### src/rtl/rng_share_arb.sv
// Shares one RNG core among NREQ consumers: keeps one prefetched word, grants it
// round-robin, supervises the RNG handshake with timeout/retry, and supports a flush.
module rng_share_arb #(
  parameter int NREQ    = 3,
  parameter int RNG_W   = 96,
  parameter int TIMEOUT = 255,
  parameter int TO_W    = 8
) (
  input  logic             clk,
  input  logic             rst_b,
  input  logic             clear,
  input  logic [NREQ-1:0]  req,
  output logic [NREQ-1:0]  ack,
  output logic [RNG_W-1:0] rd_data,
  output logic             rng_start,
  input  logic             rng_finish,
  input  logic [RNG_W-1:0] rng_data,
  output logic             buf_valid,
  output logic             err_timeout,
  output logic             err_spurious
);

  localparam int              IDX_W   = (NREQ > 1) ? $clog2(NREQ) : 1;
  localparam logic [IDX_W:0]  NREQ_L  = (IDX_W+1)'(NREQ);
  localparam logic [TO_W-1:0] TO_LAST = TO_W'(TIMEOUT - 1);
  localparam logic [NREQ-1:0] ONE     = NREQ'(1);

  typedef enum logic [1:0] {S_PRIME, S_WAIT, S_FULL} state_t;

  state_t           state;
  logic [IDX_W-1:0] rr;
  logic [IDX_W-1:0] winner;
  logic [TO_W-1:0]  cnt;
  logic             drop;
  logic [RNG_W-1:0] buffer;

  // Rotate the request vector so the rr pointer sits at bit 0, take the lowest set bit.
  function automatic logic [IDX_W-1:0] rr_pick(input logic [NREQ-1:0] r,
                                               input logic [IDX_W-1:0] ptr);
    logic [2*NREQ-1:0] rot;
    logic [IDX_W-1:0]  off;
    logic [IDX_W:0]    sum;
    rot = {r, r} >> ptr;
    off = '0;
    for (int i = NREQ - 1; i >= 0; i--)
      if (rot[i]) off = IDX_W'(i);
    sum = {1'b0, ptr} + {1'b0, off};
    if (sum >= NREQ_L) sum = sum - NREQ_L;
    return sum[IDX_W-1:0];
  endfunction

  function automatic logic [IDX_W-1:0] rr_next(input logic [IDX_W-1:0] w);
    logic [IDX_W:0] n;
    n = {1'b0, w} + (IDX_W+1)'(1);
    return (n == NREQ_L) ? '0 : n[IDX_W-1:0];
  endfunction

  assign winner = rr_pick(req, rr);

  always_ff @(posedge clk or negedge rst_b) begin
    if (!rst_b) begin
      state        <= S_PRIME;
      ack          <= '0;
      rd_data      <= '0;
      rng_start    <= 1'b0;
      buf_valid    <= 1'b0;
      err_timeout  <= 1'b0;
      err_spurious <= 1'b0;
      rr           <= '0;
      cnt          <= '0;
      drop         <= 1'b0;
    end else begin
      ack       <= '0;
      rng_start <= 1'b0;
      if (clear) begin
        buf_valid    <= 1'b0;
        err_timeout  <= 1'b0;
        err_spurious <= 1'b0;
        rr           <= '0;
        // An operation in flight cannot be cancelled; mark its word for discard.
        if (state == S_WAIT && !rng_finish) begin
          drop <= 1'b1;
          if (cnt == TO_LAST) begin
            rng_start <= 1'b1;
            cnt       <= '0;
          end else begin
            cnt <= cnt + TO_W'(1);
          end
        end else begin
          drop  <= 1'b0;
          state <= S_PRIME;
        end
      end else begin
        case (state)
          S_PRIME: begin
            if (rng_finish) err_spurious <= 1'b1;
            rng_start <= 1'b1;
            cnt       <= '0;
            state     <= S_WAIT;
          end
          S_WAIT: begin
            if (rng_finish) begin
              if (drop) begin
                drop  <= 1'b0;
                state <= S_PRIME;
              end else begin
                buf_valid <= 1'b1;
                state     <= S_FULL;
              end
            end else if (cnt == TO_LAST) begin
              rng_start   <= 1'b1;
              cnt         <= '0;
              err_timeout <= 1'b1;
            end else begin
              cnt <= cnt + TO_W'(1);
            end
          end
          S_FULL: begin
            if (rng_finish) err_spurious <= 1'b1;
            // Grant and refill on the same edge so the buffer is never idle.
            if (|req) begin
              ack       <= ONE << winner;
              rd_data   <= buffer;
              buf_valid <= 1'b0;
              rng_start <= 1'b1;
              cnt       <= '0;
              rr        <= rr_next(winner);
              state     <= S_WAIT;
            end
          end
          default: state <= S_PRIME;
        endcase
      end
    end
  end

  always_ff @(posedge clk) begin
    if (state == S_WAIT && rng_finish && !clear && !drop) buffer <= rng_data;
  end

endmodule

### config.mk
export PLATFORM = asap7
export DESIGN_NAME = rng_share_arb
export DESIGN_NICKNAME = d
export VERILOG_FILES = /design/src/rtl/rng_share_arb.sv
export SDC_FILE = /design/constraint.sdc
export NUM_CORES = 1
export LEC_CHECK = 0
export ABC_CLOCK_PERIOD_IN_PS = 635
export BUFFER_PORTS_ARGS = -buffer_cell BUFx2_ASAP7_75t_R
export CORE_MARGIN = 2
export CORE_UTILIZATION = 48
export CORNER = WC
export CTS_CLUSTER_SIZE = 12
export DETAILED_ROUTE_END_ITERATION = 7
export HOLD_SLACK_MARGIN = 10.0
export PLACE_DENSITY = 0.82
export SETUP_SLACK_MARGIN = 5.0
export SYNTH_ARGS = -nofsm -noshare
export SYNTH_HDL_FRONTEND = slang
export SYNTH_SLANG_ARGS = --single-unit
export TNS_END_PERCENT = 30
### constraint.sdc
# times in ps, capacitances in fF
create_clock -name clk -period 635 [get_ports clk]
set_clock_uncertainty 15 [all_clocks]
set_input_delay 63.5 -clock clk [delete_from_list [all_inputs] [get_ports clk]]
set_output_delay 63.5 -clock clk [all_outputs]
set_load 2 [all_outputs]
Yosys cells after proc, flatten, opt, wreduce, memory -nomap -nowiden
Cells that the tools add are included.

operators by class
  reduce and logical (&&, ||, !) cells = 26
  bitwise logic cells = 1
  magnitude comparators = 1
  add/subtract/negate cells = 4
  shift-type cells = 2
  multiplexer cells = 45
  equal/unequal tests = 11

operator list
  operator                                                                              count
  8-bit two-way mux                                                                     5
  2-bit two-way mux                                                                     13
  8-bit case mux with 3 select lines                                                    1
  1-bit two-way mux                                                                     20
  3-bit != test (second input constant)                                                 4
  2-bit nonzero test                                                                    6
  3-bit two-way mux                                                                     3
  3-bit AND reduction                                                                   3
  8-bit by 1-bit adder with 8-bit output (second input constant)                        1
  8-bit equality test (second input constant)                                           1
  4-bit AND reduction                                                                   2
  2-bit case mux with 3 select lines                                                    1
  2-bit AND reduction                                                                   3
  6-bit by 2-bit right shift with 3-bit output                                          1
  1-bit logical AND                                                                     4
  2-bit != test (second input constant)                                                 2
  4-bit nonzero test                                                                    1
  2-bit by 1-bit adder with 3-bit output (second input constant)                        1
  2-bit by 2-bit adder with 3-bit output                                                1
  3-bit by 2-bit equality test with 1-bit output (second input constant)                1
  3-bit by 2-bit greater-or-equal comparator with 1-bit output (second input constant)  1
  1-bit logical NOT                                                                     3
  1-bit case mux with 3 select lines                                                    1
  3-bit nonzero test                                                                    1
  other kinds (10)                                                                      10

storage, ports and cells
  output and inout port bits = 103
  word-level logic and storage cells = 101
  bits in registers = 212

Logic depth before layout (Yosys ltp)
Gate-level depths: netlist of the first run.

  depth after elaboration = 13
  mapped depth = 7

Least setup slack after synthesis of the first run
OpenSTA, ideal clock, no wires.

  path kind = register -> register
  from = register state[1]
  to = register cnt[5]
  data required time = 609.4 ps
  path slack = 224.9 ps
  period minus slack after synthesis = 410.1 ps
  setup time = 10.6 ps
  arrival = 384.5 ps
  stages on the path, launching flop included = 8
  cell sequence = DFFASRHQNx1 OR4x1 NAND3x1 AO21x1 BUFx6f OAI21x1 OA211x2 BUFx6f

between the ends
  longest elaborated chain between the ends = 4

RTL lines
  element                                             line    RTL
  from (decl)                                         30      state_t state;
  from (signal assigned)                              62      state <= S_PRIME;
  from (signal assigned)                              91      state <= S_PRIME;
  from (signal assigned)                              99      state <= S_WAIT;
  2-bit by 1-bit equality test with 1-bit output      81, 94
  1-bit logical AND                                   81      if (state == S_WAIT && !rng_finish) begin
  2-bit by 1-bit != test with 1-bit output (no line)  -
  4-bit AND reduction (no line)                       -
  to (signal assigned)                                87      cnt <= cnt + TO_W'(1);
  to (signal assigned)                                115     cnt <= cnt + TO_W'(1);
  to (decl)                                           33      logic [TO_W-1:0] cnt;

Several ways; a longest one is shown, not always the timed one.
A chain may end at the register's enable or synchronous reset.

Worst setup path after layout of the first run
  from = register state[0]
  to = register buffer[6]

between the ends
  longest elaborated chain between the ends = 4

RTL lines
  element                                         line  RTL
  2-bit by 1-bit equality test with 1-bit output  138   if (state == S_WAIT && rng_finish && !clear && !drop) buffer <= rng_data;
  1-bit logical AND (3 in series)                 138
  to (signal assigned)                            138
  to (decl)                                       35    logic [RNG_W-1:0] buffer;

No other way between the ends.

==> results of run 1 <==
==> layout make-up <==
| class | instances | share of cell area |
|---|---|---|
| inverters | 113 | 0.02862 |
| tie cells | 116 | 0.02912 |
| clock buffers | 47 | 0.03891 |
| multi-input cells | 445 | 0.2452 |
| repair buffers | 533 | 0.2258 |
| flip-flops and latches | 212 | 0.4130 |
| well taps | 116 | 0.01941 |
==> path summary, 6_finish.rpt <==
kind	start	end	slack [ps]
min in group asynchronous	rst_b	rd_data[94]$_DFFE_PN0P_	22
max	state[0]$_DFFE_PN0P_	buffer[6]$_DFFE_PP_	107
max reg2reg	state[0]$_DFFE_PN0P_	buffer[6]$_DFFE_PP_	107
min	rng_data[47]	buffer[47]$_DFFE_PP_	18
min reg2reg	rd_data[86]$_DFFE_PN0P_	rd_data[86]$_DFFE_PN0P_	68
max in group asynchronous	rst_b	err_timeout$_DFFE_PN0P_	522
==> worst reg2reg max path, stage by stage, from the launching register on <==
cell	delay [ps]
DFFASRHQNx1	125
INVx1	47
AND5x2	109
BUFx5	107
NOR2x1	49
AO21x1	41
BUFx2	30
==> what timing repair did <==
action | CTS | global route
hold endpoints to repair | 170 | 93
gates resized for setup | 0 | 0
hold buffers | 255 | 60
==> placed cells by master (no fill, tap or decap), types with 2 or more instances in the layout <==
cell type,Yosys,final
BUFx3,15,3
NAND2x1,3,3
BUFx2,37,534
DFFHQNx1,96,96
TIEHIx1,1,116
BUFx5,0,6
OR3x1,7,7
NOR2x1,99,99
OA21x2,6,6
AND3x2,4,4
BUFx4f,1,5
INVx1,111,111
BUFx8,0,26
OA211x2,2,2
OAI21x1,5,5
AND2x2,5,5
DFFASRHQNx1,116,116
AND3x1,100,100
OR2x2,4,4
BUFx4,0,3
AOI21x1,96,96
AO21x1,105,105
==> sequential cells by signal, summed over array words and instances, names as in the netlist <==
register      cells
rng_start         1
state             2
buf_valid         1
err_timeout       1
ack               3
rr                2
drop              1
cnt               8
err_spurious      1
rd_data          96
buffer           96
==> through the flow <==
step                      setup slack [ps]  std cells
after floorplan                      224.9        941
after global placement               121.1       1220
after detailed placement             117.8       1220
after CTS                            112.8       1522
after global routing                 88.38       1582
final                                106.5       1582
==> cells in the mapped netlist, types with 2 or more instances <==
library cell,instances,area [um^2]
AND2x2,5,0.4374
AND3x1,100,8.748
AND3x2,4,0.4082
AO21x1,105,9.185
AOI21x1,96,11.20
BUFx2,37,2.697
BUFx3,15,1.312
BUFx6f,2,0.2916
DFFASRHQNx1,116,43.97
DFFHQNx1,96,27.99
INVx1,111,4.855
NAND2x1,3,0.2624
NOR2x1,99,8.661
OA211x2,2,0.2333
OA21x2,6,0.6124
OAI21x1,5,0.5832
OR2x2,4,0.3499
OR3x1,7,0.6124
==> where the power goes <==
part / switching (uW) / internal (uW)
Sequential: 99.0 / 531
Combinational: 183 / 244
Clock: 108 / 153
==> logic make-up after synthesis <==
kind of cell / count (synthesis) / share of synthesized area
xor gates and xnor gates: 3 / 0.003993
AOI/OAI and AO/OA: 216 / 0.1778
DFF: 212 / 0.5798
and+or+nand+nor: 226 / 0.1623
buffers and inverters: 168 / 0.07576
other: 1 / 0.0003524
==> per-layer routing <==
layer,vias up,wire (um),GRT usage
M1,3791,-,-
M2,5198,985,0.1765
M3,647,1584,0.1837
M4,166,325,0.02776
M5,2,183,0.03153
M6,0,0,0
M7,-,0,0
==> results.cfg, run 1 <==
[critical_path]
crit_type = flop to flop
end_kind = flop
crit_chain = INVx1 > AND5x2 > BUFx5 > NOR2x1 > AO21x1 > BUFx2
crit_buf_inv = 3
slowest_delay_ps = 125
reg2reg_depth = 6
cp_slowest_cell = DFFASRHQNx1
critPathTopFamily = buffers and inverters
required_ps = 753
crit_fanout = 41
cp-start-kind = flop
crit_cells = 6
arrival_ps = 647

[cells_and_area]
synthToLayoutAreaGrowth_pct = 40.37
nets = 1550
final_util = 0.6961
final.fill_count = 1114
multi_input_area_um2 = 42.72
antenna_cells = 0
seq_area_um2 = 71.97
drive_above_1_share = 0.4141
fin_area_um2 = 174.2

[power]
p_leak_uw = 1.810
ir_worst_vdd_uv = 4093
total_power_uw = 1319
power_density_nw_per_um2 = 7571

[yosys]
yosys_warnings = 1
syn_area_um2 = 124.1
synth_seq_area_share = 0.5798
synthCells = 826
async_flop_share = 0.5472
ys_seq_elements = 212
synth.avg_cell_area_um2 = 0.1503
synth_cell_types = 31
synth_top_flop_cell = DFFASRHQNx1

[sta]
fin_crit_sh = 0.8323
slew_violations = 0
rsz0062_at_grt = no
fin_setup_tns_ps = 0
tightest_slew_ps = 241.1
hold_viol = 0
period_needed_ps = 528.5
setup_violations = 0
relSlewSlack = 0.2465
worst_hold_slack_ps = 18.19
fmax_mhz = 1892

[route]
drtIter0Drc = 219
viasPerCell = 6.197
vias = 9804
drcViolationCount = 0
wl_mm = 3.079
drtPass1Iterations = 4
wl_per_cell_um = 1.946
ant_nets = 0

[run_status]
status = completed

[cts]
clk_pin_slew_ps = 24
cts_buffers = 26
clockRootBuffer = BUFx4
clk_latency_ps = 142
htreeDepth = 1
post-cts-setup-buffers = 0
cts_max_path_buffers = 3
cts_tree = built
cts_sinks = 212

[place]
place_hpwl_mm = 1.886
portBuffers = 205
place_area_um2 = 144.4
gp_congestion = 0.5569

[floorplan]
die_w_um = 20.08
ios = 206
dieArea_um2 = 403.2
core_area_um2 = 250.3
initial_utilization = 0.4959
rows = 58
dieHeight_um = 20.08

[global_route]
grt-ovfl-total = 0
grt_max_degree = 99
grt_pass1_vias = 9031
grt_pass1_wl_mm = 4.675
grt_use_total = 0.08615

[hold_path]
hp-class = input pin to flop
hold_depth = 5

[run]
cap_violations = 0
No activity file was read; power rests on OpenSTA's default activity.
==> run 2, diff against run 1 <==
--- a/config.mk
+++ b/config.mk
@@ -5,7 +5,7 @@
 export SDC_FILE = /design/constraint.sdc
 export NUM_CORES = 1
 export LEC_CHECK = 0
-export ABC_CLOCK_PERIOD_IN_PS = 635
+export ABC_CLOCK_PERIOD_IN_PS = 530
 export BUFFER_PORTS_ARGS = -buffer_cell BUFx2_ASAP7_75t_R
 export CORE_MARGIN = 2
 export CORE_UTILIZATION = 48
==> constraint.sdc (replaced) <==
# times in ps, capacitances in fF
create_clock -name clk -period 530 [get_ports clk]
set_clock_uncertainty 15 [all_clocks]
set_input_delay 53 -clock clk [delete_from_list [all_inputs] [get_ports clk]]
set_output_delay 53 -clock clk [all_outputs]
set_load 2 [all_outputs]
==> results.cfg, run 2 (synthesized netlist as in run 1, its figures left out) <==
[critical_path]
path_common_cell = BUFx2
end_kind = flop
cp-start-kind = flop
crit_fanout = 22
crit_path_start = state[0]$_DFFE_PN0P_
worstSetupEndpoint = buffer[93]$_DFFE_PP_
crit_chain = INVx1 > AND5x2 > BUFx2 > NOR2x1 > AO21x1 > BUFx2
crit_type = flop to flop
slowest_delay_ps = 127
reg2reg_depth = 6
rr_startpoint = state[0]$_DFFE_PN0P_
crit_cells = 6
r2r_slack_ps = 47
arrival_ps = 602
critPathTopFamily = buffers and inverters
required_ps = 649
crit_buf_inv = 3
reg2reg_to = buffer[93]$_DFFE_PP_
cp_slowest_cell = DFFASRHQNx1

[cells_and_area]
mostFrequentLayoutCell = BUFx2
antenna_cells = 0
final_util = 0.7265
reg_top3 = buffer: 96 flops, rd_data: 96 flops, cnt: 8 flops
final_cells = 1680
drive_above_1_share = 0.4508
nets = 1648
mostFrequentLayoutCells = BUFx2 (627), DFFASRHQNx1 (116), TIEHIx1 (116)
synthToLayoutAreaGrowth_pct = 46.49
fin_area_um2 = 181.8

[power]
power_density_nw_per_um2 = 8817
ir_worst_vdd_uv = 4930
p_leak_uw = 1.927

[floorplan]
ios = 206
initial_utilization = 0.4959
dieArea_um2 = 403.2
core_area_um2 = 250.3
dieHeight_um = 20.08
rows = 58
die_w_um = 20.08

[sta]
fmax_mhz = 2070
period_needed_ps = 483.0
slew_violations = 0
setup_violations = 0
fin_setup_tns_ps = 0
tightest_slew_ps = 241.4
fin_crit_sh = 0.9114
hold_viol = 0
relSlewSlack = 0.2458
rsz0062_at_grt = no

[place]
place_area_um2 = 145.0
gp_congestion = 0.5417
place_hpwl_mm = 1.941
place_inst = 1223
portBuffers = 205

[route]
ant_nets = 0
vias = 10500
m2Wirelength_mm = 1.048
wl_m4_um = 357
drtIter0Drc = 276
m3_length_mm = 1.756
viasPerCell = 6.252
wl_mm = 3.403
drtPass1Iterations = 4
drcViolationCount = 0
wl_per_cell_um = 2.026

[global_route]
grt_use_total = 0.08802
grt-ovfl-total = 0
grt_pass1_wl_mm = 4.753
grt_max_degree = 99
grt_pass1_vias = 9208

[cts]
cts_tree = built
cts_sinks = 212
post-cts-setup-buffers = 0
clk_latency_ps = 140
htreeDepth = 1
cts_max_path_buffers = 3
cts_buffers = 27
clk_pin_slew_ps = 23
clockRootBuffer = BUFx4

[hold_path]
hp-class = input pin to flop

[run]
cap_violations = 0

[run_status]
status = completed
## run 2: cell types whose count changed in the layout (fill, tap and decap cells not counted), sizes merged
| cell | change |
|---|---|
| BUF | +98 |
## run 2: area by class of cell
| type | instances | area [um^2] |
|---|---|---|
| Sequential cell | 212 | 71.97 |
| Fill cell | 1061 | 68.47 |
| Timing Repair Buffer | 630 | 46.82 |
| Multi-Input combinational cell | 445 | 42.72 |
| Clock buffer | 48 | 6.896 |
| Tie cell | 116 | 5.074 |
| Inverter | 113 | 4.986 |
| Tap cell | 116 | 3.383 |
## run 2: routing by layer
layer  vias to the layer above  GRT usage  share of wire
M1                        3986          -              -
M2                        5577     0.1796           0.31
M3                         746     0.1857           0.52
M4                         193    0.02938           0.10
M5                           2    0.03447          0.071
M6                           0          0              0
M7                           -          0              0
## run 2: through the flow
step / total power (uW) / hold slack, ps / setup WS [ps]
after floorplan: 1028 / 9.752 / 119.9
after global placement: 1154 / 68.56 / 97.81
after detailed placement: 1165 / 69.14 / 90.15
after CTS: 1562 / -70.64 / 70.13
after global routing: 1655 / 12.03 / 40.63
final: 1603 / 17.69 / 46.96
## run 2: worst reg2reg max path: cells and delay by family (launching register included)
family	cells	stage delay, ps
buffers and inverters	3	175
flip-flops	1	127
AND/OR/NAND/NOR	2	118
AO/OA/AOI/OAI	1	42
## run 2: worst min path at each step
stage | from | end | slack, ps | cells after the start
floorplan | rst_b | ack[0]$_DFF_PN0_ | 10 | 0
global placement | rd_data[91]$_DFFE_PN0P_ | rd_data[91]$_DFFE_PN0P_ | 69 | 1
detailed placement | rd_data[50]$_DFFE_PN0P_ | rd_data[50]$_DFFE_PN0P_ | 69 | 1
CTS | rng_data[47] | buffer[47]$_DFFE_PP_ | -71 | 2
global route | rng_data[83] | buffer[83]$_DFFE_PP_ | 12 | 5
finish | rng_data[83] | buffer[83]$_DFFE_PP_ | 18 | 5
## run 2: where the power goes
group	internal (uW)	switching [uW]	leakage, uW	total [uW]
Clock	187	128	0.124	316
Sequential	636	122	0.604	759
Combinational	300	228	1.20	529
## run 2: what timing repair did
| action | CTS | global route |
|---|---|---|
| hold endpoints to repair | 175 | 174 |
| setup endpoints to repair | 0 | 0 |
| hold buffers | 255 | 154 |
| resized for setup | 0 | 0 |
==> run 3, diff against run 2 <==
--- a/config.mk
+++ b/config.mk
@@ -7,7 +7,7 @@
 export LEC_CHECK = 0
 export ABC_CLOCK_PERIOD_IN_PS = 530
 export BUFFER_PORTS_ARGS = -buffer_cell BUFx2_ASAP7_75t_R
-export CORE_MARGIN = 2
+export CORE_ASPECT_RATIO = 0.6
 export CORE_UTILIZATION = 48
 export CORNER = WC
 export CTS_CLUSTER_SIZE = 12
==> results.cfg, run 3 (synthesized netlist as in run 1, its figures left out) <==
[run_status]
status = completed

[cts]
clk_latency_ps = 142
cts_tree = built
cts_sinks = 212
htreeDepth = 1
clockRootBuffer = BUFx4
cts_max_path_buffers = 3
cts_buffers = 24
clk_pin_slew_ps = 26

[route]
ant_nets = 0
wl_per_cell_um = 2.031
m3_length_mm = 1.680
drtIter0Drc = 277
wl_m4_um = 459
drcViolationCount = 0
m2Wirelength_mm = 1.063
viasPerCell = 6.529
wl_mm = 3.357
vias = 10790
drtPass1Iterations = 4

[cells_and_area]
synthToLayoutAreaGrowth_pct = 45.64
reg_top3 = buffer: 96 flops, rd_data: 96 flops, cnt: 8 flops
mostFrequentLayoutCell = BUFx2
final_util = 0.7195
drive_above_1_share = 0.4504
nets = 1648
final_cells = 1653
mostFrequentLayoutCells = BUFx2 (626), DFFASRHQNx1 (116), TIEHIx1 (116)
antenna_cells = 0

[critical_path]
reg2reg_depth = 6
crit_fanout = 81
slowest_delay_ps = 127
reg2reg_to = buffer[38]$_DFFE_PP_
cp_slowest_cell = DFFASRHQNx1
crit_chain = INVx1 > AND5x2 > BUFx8 > NOR2x1 > AO21x1 > BUFx2
critPathTopFamily = buffers and inverters
rr_startpoint = state[0]$_DFFE_PN0P_
crit_buf_inv = 3
r2r_slack_ps = 3
crit_path_start = state[0]$_DFFE_PN0P_
required_ps = 645
end_kind = flop
arrival_ps = 642
crit_type = flop to flop
crit_cells = 6
cp-start-kind = flop
worstSetupEndpoint = buffer[38]$_DFFE_PP_

[sta]
rsz0062_at_grt = no
worst_hold_slack_ps = 16.09
fmax_mhz = 1896
fin_crit_sh = 0.9952
fin_setup_tns_ps = 0
relSlewSlack = 0.1450
slew_violations = 0
tightest_slew_ps = 273.6
setup_violations = 0
period_needed_ps = 527.5
hold_viol = 0

[floorplan]
dieHeight_um = 14.46
initial_utilization = 0.4940
ios = 206
dieArea_um2 = 329.1
core_area_um2 = 251.3
die_w_um = 22.76
rows = 45

[global_route]
grt_max_degree = 99
grt-ovfl-total = 0
grt_pass1_wl_mm = 4.515
grt_use_total = 0.1048
grt_pass1_vias = 9075

[power]
p_sw_uw = 486.0
power_density_nw_per_um2 = 8796
pwr-share-comb = 0.332
p_clk_frac = 0.189
intPower_uw = 1102
sw_frac_of_total = 0.3056
p_leak_uw = 1.914
ir_worst_vdd_uv = 4058
seqPwrFrac = 0.479

[hold_path]
hp-class = input pin to flop

[place]
place_hpwl_mm = 1.745
portBuffers = 205
gp_congestion = 0.5461
place_inst = 1198

[run]
cap_violations = 0
## run 3: cell types whose count changed in the layout (fill, tap and decap cells not counted)
cell          change
CKINVDCx6p67      +1
BUFx5             -3
BUFx6f            -2
INVx3             +1
BUFx8             -4
BUFx2             -1
BUFx24            -1
BUFx4f            +3
BUFx3             +2
BUFx10            +3
## run 3: what timing repair did
action | CTS | global route
endpoints found under the setup margin | 0 | 11
gates resized for setup | 0 | 1
endpoints found under the hold margin | 173 | 171
hold buffers | 249 | 162
setup buffers | 0 | 0
## run 3: layout make-up
cell class	count	area (um^2)
clock buffer	42	6.109
clock inverter	2	0.4228
fill	984	70.49
inverter	113	4.986
multi-input combinational	445	42.72
sequential	212	71.97
tap	90	2.624
tie	116	5.074
timing repair buffer	633	46.89
## run 3: power groups by stage
stage | logic [uW] | clock network (uW) | registers [uW]
after floorplan | 280 | 0 | 748
after global placement | 389 | 0 | 764
after detailed placement | 396 | 0 | 765
after CTS | 484 | 300 | 755
after global routing | 553 | 313 | 770
final | 527 | 301 | 762
## run 3: worst min-delay path: cells and delay by family
| family | cells | cell delay (ps) |
|---|---|---|
| buf+inv | 4 | 106 |
| compound gates | 1 | 30 |
## run 3: worst min-delay path by stage
stage	from	end	depth (start not counted)
floorplan	rst_b	ack[0]$_DFF_PN0_	0
global route	rng_data[28]	buffer[28]$_DFFE_PP_	5
detailed placement	rd_data[76]$_DFFE_PN0P_	rd_data[76]$_DFFE_PN0P_	1
finish	rng_data[28]	buffer[28]$_DFFE_PP_	5
CTS	rng_data[7]	buffer[7]$_DFFE_PP_	2
global placement	rd_data[86]$_DFFE_PN0P_	rd_data[86]$_DFFE_PN0P_	1
## run 3: routing by layer
metal / part of all wire / up-vias / GRT usage
M4: 0.14 / 166 / 0.03392
M1: - / 3986 / -
M2: 0.32 / 5716 / 0.2466
M7: 0 / - / 0
M5: 0.046 / 0 / 0.02993
M6: 0 / 0 / 0
M3: 0.50 / 925 / 0.2042
## run 3: stage by stage
step | instance area [um^2] | worst slack [ps] | total power [uW]
6_report | 180.8 | 2.538 | 1590
5_1_grt | 180.8 | 7.240 | 1636
4_1_cts | 168.9 | 49.87 | 1539
3_5_place_dp | 144.2 | 63.44 | 1161
3_3_place_gp | 144.2 | 69.86 | 1153
2_1_floorplan | 129.2 | 119.9 | 1028
